<file path="src/rtl/pdat_rx_pkg.sv">
// Shared definitions for the parallel-data capture receiver.
// Holds the FSM state encoding and the synchronizer depth floor.
package pdat_rx_pkg;

   typedef enum logic [1:0] {
      ST_IDLE = 2'd0,
      ST_WAIT = 2'd1,
      ST_CAPT = 2'd2,
      ST_DONE = 2'd3
   } state_e;

   localparam int N_SYN_MIN = 2;

endpackage

</file>
<file path="src/rtl/pdat_rx_buf.sv">
// Simple dual-port capture RAM: one write port, one registered read port.
// The read register is cleared by reset so the popped-word output starts at zero.
module pdat_rx_buf #(
   parameter int W  = 16,
   parameter int AW = 8
) (
   input  logic          clk_i,
   input  logic          rst_n_i,
   input  logic          wr_en_i,
   input  logic [AW-1:0] wr_addr_i,
   input  logic [W-1:0]  wr_data_i,
   input  logic          rd_en_i,
   input  logic [AW-1:0] rd_addr_i,
   output logic [W-1:0]  rd_data_o
);

   logic [W-1:0] mem_q [2**AW];
   logic [W-1:0] rd_data_q;

   always_ff @(posedge clk_i) begin
      if (wr_en_i) mem_q[wr_addr_i] <= wr_data_i;
   end

   always_ff @(posedge clk_i) begin
      if (!rst_n_i)     rd_data_q <= '0;
      else if (rd_en_i) rd_data_q <= mem_q[rd_addr_i];
   end

   assign rd_data_o = rd_data_q;

endmodule

</file>
<file path="src/rtl/funcmod_pdat_rx.sv">
// Captures words from an external parallel converter on edges of its data clock,
// stores them in a FIFO and lets the host pop them in the system clock domain.
module funcmod_pdat_rx
   import pdat_rx_pkg::*;
#(
   parameter int W_DAT = 16,
   parameter int AW    = 8,
   parameter int N_SYN = 3
) (
   input  logic             clk,
   input  logic             rst_n,
   input  logic             arm,
   input  logic             abort,
   input  logic [AW:0]      n_smp,
   input  logic             clk_pol,
   input  logic             ext_clk,
   input  logic             ext_frm,
   input  logic [W_DAT-1:0] ext_dat,
   input  logic             rd_en,
   output logic [W_DAT-1:0] rd_dat,
   output logic             rd_vld,
   output logic             busy,
   output logic             done,
   output logic             ovf,
   output logic [AW:0]      level,
   output logic [7:0]       edg_cnt
);

   localparam int          NS    = (N_SYN < N_SYN_MIN) ? N_SYN_MIN : N_SYN;
   localparam int          SW    = W_DAT + 2;
   localparam logic [AW:0] DEPTH = {1'b1, {AW{1'b0}}};

   function automatic logic [7:0] sat_inc8(input logic [7:0] v);
      return (v == 8'hFF) ? v : v + 8'd1;
   endfunction

   logic [SW-1:0]    sync_q [NS];
   logic             clk_dly_q;
   logic             edge_det, frm_s;
   logic [W_DAT-1:0] dat_s;

   state_e        st_q, st_d;
   logic [AW:0]   cnt_q, cnt_d, level_q, level_d, target;
   logic [AW-1:0] wptr_q, rptr_q;
   logic [7:0]    edg_q, edg_d;
   logic          done_q, done_d, ovf_q, ovf_d, rd_vld_q;
   logic          accept, full, we, re;

   // Clock, frame and data share one chain so they stay cycle-aligned;
   // only the clock bit needs the extra stage for edge detection.
   always_ff @(posedge clk) begin
      if (!rst_n) begin
         for (int i = 0; i < NS; i++) sync_q[i] <= '0;
         clk_dly_q <= 1'b0;
      end else begin
         sync_q[0] <= {ext_clk, ext_frm, ext_dat};
         for (int i = 1; i < NS; i++) sync_q[i] <= sync_q[i-1];
         clk_dly_q <= sync_q[NS-1][SW-1];
      end
   end

   assign edge_det = (sync_q[NS-1][SW-1] ^ clk_pol) & ~(clk_dly_q ^ clk_pol);
   assign frm_s    = sync_q[NS-1][SW-2];
   assign dat_s    = sync_q[NS-1][W_DAT-1:0];
   assign target   = (n_smp == '0) ? DEPTH : n_smp;

   always_comb begin
      st_d    = st_q;
      cnt_d   = cnt_q;
      done_d  = done_q;
      ovf_d   = ovf_q;
      edg_d   = edg_q;
      accept  = 1'b0;
      case (st_q)
         ST_IDLE: begin
            if (arm) begin
               st_d   = ST_WAIT;
               cnt_d  = '0;
               done_d = 1'b0;
               ovf_d  = 1'b0;
               edg_d  = '0;
            end
         end
         ST_WAIT, ST_CAPT: begin
            if (abort) begin
               st_d = ST_IDLE;
            end else if (edge_det) begin
               edg_d = sat_inc8(edg_q);
               if (frm_s) begin
                  accept = 1'b1;
                  cnt_d  = cnt_q + 1'b1;
                  if (cnt_d == target) begin
                     st_d   = ST_DONE;
                     done_d = 1'b1;
                  end else begin
                     st_d = ST_CAPT;
                  end
               end else if (st_q == ST_CAPT) begin
                  st_d   = ST_DONE;
                  done_d = 1'b1;
               end
            end
         end
         ST_DONE: st_d = ST_IDLE;
         default: st_d = ST_IDLE;
      endcase
      // A word that arrives while full is dropped but still counts toward n_smp.
      full = (level_q == DEPTH);
      we   = accept & ~full;
      if (accept && full) ovf_d = 1'b1;
      re      = rd_en && (level_q != '0);
      level_d = level_q + {{AW{1'b0}}, we} - {{AW{1'b0}}, re};
   end

   always_ff @(posedge clk) begin
      if (!rst_n) begin
         st_q     <= ST_IDLE;
         cnt_q    <= '0;
         level_q  <= '0;
         wptr_q   <= '0;
         rptr_q   <= '0;
         edg_q    <= '0;
         done_q   <= 1'b0;
         ovf_q    <= 1'b0;
         rd_vld_q <= 1'b0;
      end else begin
         st_q     <= st_d;
         cnt_q    <= cnt_d;
         level_q  <= level_d;
         edg_q    <= edg_d;
         done_q   <= done_d;
         ovf_q    <= ovf_d;
         rd_vld_q <= re;
         if (we) wptr_q <= wptr_q + 1'b1;
         if (re) rptr_q <= rptr_q + 1'b1;
      end
   end

   pdat_rx_buf #(
      .W  (W_DAT),
      .AW (AW)
   ) u_buf (
      .clk_i     (clk),
      .rst_n_i   (rst_n),
      .wr_en_i   (we),
      .wr_addr_i (wptr_q),
      .wr_data_i (dat_s),
      .rd_en_i   (re),
      .rd_addr_i (rptr_q),
      .rd_data_o (rd_dat)
   );

   assign rd_vld  = rd_vld_q;
   assign busy    = (st_q == ST_WAIT) || (st_q == ST_CAPT);
   assign done    = done_q;
   assign ovf     = ovf_q;
   assign level   = level_q;
   assign edg_cnt = edg_q;

endmodule

</file>
<file path="config.mk">
export PLATFORM = ihp-sg13g2
export DESIGN_NAME = funcmod_pdat_rx
export DESIGN_NICKNAME = d
export VERILOG_FILES = /design/src/rtl/pdat_rx_pkg.sv /design/src/rtl/pdat_rx_buf.sv /design/src/rtl/funcmod_pdat_rx.sv
export SDC_FILE = /design/constraint.sdc
export NUM_CORES = 2
export LEC_CHECK = 0
export BUFFER_PORTS_ARGS = -buffer_cell sg13g2_buf_2
export CELL_PAD_IN_SITES_DETAIL_PLACEMENT = 2
export CELL_PAD_IN_SITES_GLOBAL_PLACEMENT = 2
export CORE_ASPECT_RATIO = 0.6
export CORE_MARGIN = 24
export CORE_UTILIZATION = 40
export DETAILED_ROUTE_END_ITERATION = 8
export PLACE_DENSITY = 0.68
export SETUP_SLACK_MARGIN = 0.05
export SLEW_MARGIN = 20
export SYNTH_ARGS = -nofsm -noshare
export SYNTH_HDL_FRONTEND = slang
export SYNTH_HIERARCHICAL = 1
export SYNTH_MEMORY_MAX_BITS = 65536
export SYNTH_SLANG_ARGS = --single-unit
export TNS_END_PERCENT = 10
</file>
<file path="constraint.sdc">
create_clock -name clk -period 3.2 [get_ports clk]
set_input_delay 0.8 -clock clk [delete_from_list [all_inputs] [get_ports clk]]
set_output_delay 0.8 -clock clk [all_outputs]
set_load 0.05 [all_outputs]
</file>
**After elaboration in Yosys (flattened, before gate mapping)**

Memory sizes are Yosys's and may differ from the RTL's. A register that Yosys moved wholly into a read port is not among the register bits.
Cells that the tools add are included.

- Register bits: 48
- Memory bits (writable): 4,150
- Input bits: 33
- Output and inout bits: 37
- Word-level logic and storage cells: 96
- Memories: 2

- Add/subtract/negate cells: 6
- Equal/unequal tests: 15
- Muxes and demuxes: 38
- Bitwise logic cells: 9
- Reductions and logical operators: 16

Memory list:

| memory | words | bits a word | read ports | clocked after Yosys merged registers in | wr ports | RTL line | source |
|---|---|---|---|---|---|---|---|
| u_buf.mem_q | 256 | 16 | 1 | 1 | 1 | pdat_rx_buf.sv:17 | `logic [W-1:0] mem_q [2**AW];` |
| sync_q | 3 | 18 | 3 | 0 | 3 | funcmod_pdat_rx.sv:37 | `logic [SW-1:0] sync_q [NS];` |

Operator list:

| cell | count |
|---|---|
| $mux 18 | 3 |
| $mux 9 | 5 |
| $mux 8 | 4 |
| $add 8x1->8 const B | 3 |
| $pmux 9 s2 | 1 |
| $mux 1 | 17 |
| $pmux 8 s2 | 1 |
| $mux 2 | 5 |
| $ne 2x2->1 const B | 5 |
| $reduce_and 5->1 | 2 |
| $add 9x1->9 | 1 |
| $add 9x1->9 const B | 1 |
| $eq 9x9->1 | 1 |
| $eq 9x9->1 const B | 1 |
| $logic_not 9->1 | 1 |
| $ne 3x3->1 const B | 3 |
| $reduce_bool 9->1 | 1 |
| $sub 9x1->9 | 1 |
| $eq 8x8->1 const B | 1 |
| $pmux 2 s3 | 1 |
| $reduce_and 6->1 | 1 |
| $reduce_bool 2->1 | 3 |
| $eq 2x2->1 const B | 2 |
| $ne 4x4->1 const B | 1 |
| 13 further kinds | 19 |

**Depth between registers and ports, before layout**

- Word-level depth: 9
- Depth in mapped cells: 15
- Depth with buffers taken out: 10

**Modules after synthesis**

The synthesis kept the hierarchy.

By module, submodules not included:

| module | instances | cells an instance | area each (µm²) | seq. area each (µm²) |
|---|---|---|---|---|
| pdat_rx_buf | 1 | 12,629 | 355,627.7 | 201,441.9 |
| funcmod_pdat_rx | 1 | 475 | 8,663.3 | 4,996.9 |

**Least setup slack after synthesis**

Ideal clock, no wire load.

- Path type: input port to flip-flop
- Start: in clk_pol
- End: mem u_buf.mem_q[131][11]
- Setup time: 118 ps
- Arrival time: 2,302 ps
- Required time: 3,082 ps
- Slack: 780 ps
- Stages on the path: 14
- Path buffers: 6
- Path through: nor2b_1 a22oi_1 buf_1 nor3_2 inv_1 nor3_1 buf_4 and3_1 buf_4 buf_8 nand2_1 buf_4 buf_4 mux2_1

- Cells in the longest elaborated chain, start to end: 9
- Elaborated cells between the ends (all ways): 10
- Classes of those cells: mux: 5; bitwise: 5

Ends and longest elaborated chain:

| what | RTL line | source |
|---|---|---|
| start: declaration | funcmod_pdat_rx.sv:15 | `input logic clk_pol,` |
| $xor 1x1->1 | funcmod_pdat_rx.sv:62 | `assign edge_det = (sync_q[NS-1][SW-1] ^ clk_pol) & ~(clk_dly_q ^ clk_pol);` |
| $not 1->1 | funcmod_pdat_rx.sv:62 |  |
| $and 1x1->1 (*) | funcmod_pdat_rx.sv:62 |  |
| $mux 1 (*) | funcmod_pdat_rx.sv:87 | `end else if (edge_det) begin` |
| $mux 1 (*) | funcmod_pdat_rx.sv:85 | `if (abort) begin` |
| $mux 1 (*) | funcmod_pdat_rx.sv:74 | `case (st_q)` |
| $and 1x1->1 (*) | funcmod_pdat_rx.sv:109 | `we = accept & ~full;` |
| named net we | funcmod_pdat_rx.sv:47 | `logic accept, full, we, re;` |
| $mux 1 (*) | pdat_rx_buf.sv:21 | `if (wr_en_i) mem_q[wr_addr_i] <= wr_data_i;` |
| $mux 1 (implied by the code) (*) | pdat_rx_buf.sv:21 |  |
| end: declaration | pdat_rx_buf.sv:17 |  |

The timed path passes the listed nets; every way through them passes the cells marked *.

==> metrics.md <==
| Metric | Value |
|---|---|
| Outcome | finished, violations left |
| Failing checks | max-fanout violations |
| P&R area growth vs syn | 19.4% |
| Yosys reg bits | 4214 |
| Hpwl dp | 792000 um |
| Setup-failing EPs final | 0 |
| Final Max Tran Viols | 0 |
| Synth warn | 5 |
| Die area | 1010000 um2 |
| Most common cell after layout, fill and taps aside | mux2_1 |
| Power per Cell Area | 310 nW/um2 |
| Cells after Synth | 13100 |
| Final wirelength | 1010000 um |
| Pre-CTS WS | -0.0213 ns |
| Slew @ Worst Pin | 0.941 ns |
| Total track usage | 12.6% |
| DR WL Metal3 | 552000 um |
| Residual DRC | 0 |
| Layout filler cell count | 51200 |
| Clock buffer count from CTS | 724 |
| TAP cells | 0 |
| Post-synthesis average cell area | 27.8 um2 |
| Initial antenna violation count | 30 |
| Synth top area share | 56.7% |
| Top Metal Used | Metal5 |
| Post-DRT Antenna Nets | 0 |
| DR vias/cell | 6.22 |
| DR WL Metal4 | 16700 um |
| H-tree level count | 7 |
| Num Clock Sinks | 4214 |
| Placer Congestion | 0.488 |
| Tmin final | 3.12 ns |
| CTS clk-pin slew, worst paths | 0.03 ns |
| Vias post-DR | 119000 |
| Fraction of layout cells with a size suffix above 1 | 10.4% |
| Post-route Metal2 wirelength | 437000 um |
| DR iter-0 viols | 5785 |
| Final Net Count | 19100 |
| Rel. slew slack | 62.5% |
| Most frequent cells in the layout | 4242 x mux2_1, 4214 x tiehi, 4212 x dfrbpq_1, 1380 x buf_1, 1014 x mux4_1 |
| Postcts setup bufs | 0 |
| Clock Latency Late Sink | 0.61 ns |
| Core Box Area | 903000 um2 |
| Effective utilization at floorplan | 40.3% |
| Main flop type after synthesis | dfrbpq_1 |
| CTS tree | done |
| RSZ-0062 raised after global routing | no |
| Die span in x | 1280 um |
| Startpoint types | flop |
| Top post-synthesis cells by area | dfrbpq_1 57%, mux2_1 21%, mux4_1 11%, buf_8 2.8%, buf_4 1.8% |
| First-pass iteration count of the detailed router | 5 |
| Sequential-to-total area share from yosys stat | 56.7% |
| Clk_skew | 0.0271 ns |
| Die Y | 787 um |
| Area leader, netlist | dfrbpq_1 |
| Final Hold Viols | 0 |
| Mean routed wirelength per cell | 52.8 um |
| GRT Residual Overflow | 0 |
| Static Leak | 32000 nW |
| WP data required | 3.68 ns |
| Max-cap violation count | 0 |
| Max IR drop VDD | 8.59 mV |
| Worst setup margin | 0.0845 ns |
| CTS Buffer Depth | 5 |
| Period utilization | 97.4% |
| Synth cell types | 42 |
| Post-synthesis cell area | 364000 um2 |
| Num rows | 194 |
| Fmax | 321 MHz |
| Root buffer cell | buf_16 |
| First-pass GRT wire length | 1370000 um |
| Worst Setup End Kind | flop |
| Worst hold path class | flop to flop |
| Type of the worst setup path | flop to flop |
| Largest net degree at the start of global routing | 17 |
| I/O pin cnt | 70 |
| Max-fanout violation count | 5 |
| Vias in the first global route | 136000 |
| Critical path fanouts, max | 8 |
| Critical Path AT | 3.60 ns |
| Port bufs | 69 |
| Setup TNS Final | 0 ns |
==> cell families after synthesis <==
group           Yosys count  synth area share [%]
buf+inv                1586                  6.43
compound gates          730                  2.06
xor+xnor                 28                 0.112
other cells               2               0.00398
simple gates           1288                  2.99
mux                    5256                  31.7
flops                  4214                  56.7
==> through the flow <==
step	utilization [%]	cell area, um2	power (mW)	instances	hold slack (ns)
after global placement	44.4	401000	84.0	18400	0.251
after floorplan	-	395000	80.8	17300	0.244
after CTS	48.1	435000	135	19100	0.0161
after global routing	48.1	435000	138	19100	0.0103
after detailed placement	44.4	401000	84.1	18400	0.252
final	48.2	435000	135	19100	0.258
==> synthesized netlist by cell type, types with 32 or more instances <==
master,instances
a221oi_1,95
nor2_1,362
a22oi_1,159
nor2b_1,37
buf_8,425
nor3_1,43
nand2_1,250
buf_4,454
buf_2,102
a21oi_1,140
o21ai_1,316
nand4_1,39
buf_16,41
dfrbpq_1,4214
mux4_1,1014
and2_1,106
inv_1,40
nand3_1,93
nand2b_1,255
buf_1,520
mux2_1,4242
or2_1,32
==> flip-flops by register name (all words and copies together), names as in the netlist, 2 cells and up <==
| signal | count |
|---|---|
| cnt_q | 9 |
| edg_cnt | 8 |
| level | 9 |
| rptr_q | 8 |
| st_q | 2 |
| sync_q | 54 |
| u_buf/mem_q | 4096 |
| u_buf/rd_data_o | 16 |
| wptr_q | 8 |
==> what timing repair did <==
| action | CTS | global route |
|---|---|---|
| endpoints found under the setup margin | 1 | 6 |
| gates resized for setup | 2 | 5 |
| endpoints found under the hold margin | 10 | 1 |
| pin swaps | 1 | 3 |
| hold buffers | 10 | 1 |
==> path summary, 6_finish.rpt <==
path / slack (ns) / cells past startpoint / end / startpoint
setup / recovery: 0.08 / 11 / u_buf/rd_data_o[11]$_SDFFE_PN0P_ / rptr_q[3]$_SDFFE_PN0P_
hold / removal: 0.26 / 1 / sync_q[0][36]$_SDFF_PN0_ / sync_q[0][18]$_SDFF_PN0_
setup reg to reg: 0.08 / 11 / u_buf/rd_data_o[11]$_SDFFE_PN0P_ / rptr_q[3]$_SDFFE_PN0P_
hold reg to reg: 0.26 / 1 / sync_q[0][36]$_SDFF_PN0_ / sync_q[0][18]$_SDFF_PN0_
==> cell type report <==
class	count	area (um2)	area share, %
Inverter	44	250	0.0576
Clock buffer	739	33500	7.71
Multi-Input combinational cell	7302	134000	30.9
Antenna cell	14	76.2	0.0175
Clock inverter	1	7.26	0.00167
Timing Repair Buffer	2613	29600	6.81
Tie cell	4214	30600	7.03
Sequential cell	4214	206000	47.5
==> critical path: stages (launching register included) <==
cell and delay [ns]:
dfrbpq_1 0.32, buf_2 0.20, buf_1 0.20, nor2b_1 0.32
buf_2 0.28, buf_2 0.31, a22oi_1 0.41, a21oi_2 0.22
or4_1 0.20, a221oi_1 0.15, nor3_1 0.23, nand2b_1 0.12
==> layer usage <==
layer   up-vias  GRT usage (%)
Metal5        -          0.142
Metal3     1409           25.3
Metal2    57400           24.4
Metal1    60200              -
Metal4       94          0.255
==> where the power goes <==
part	total (mW)	internal [mW]	switching (mW)
combinational	12.0	5.47	6.49
clock	51.2	33.6	17.5
sequential	71.7	71.5	0.153
No activity file was read; power rests on OpenSTA's default activity.
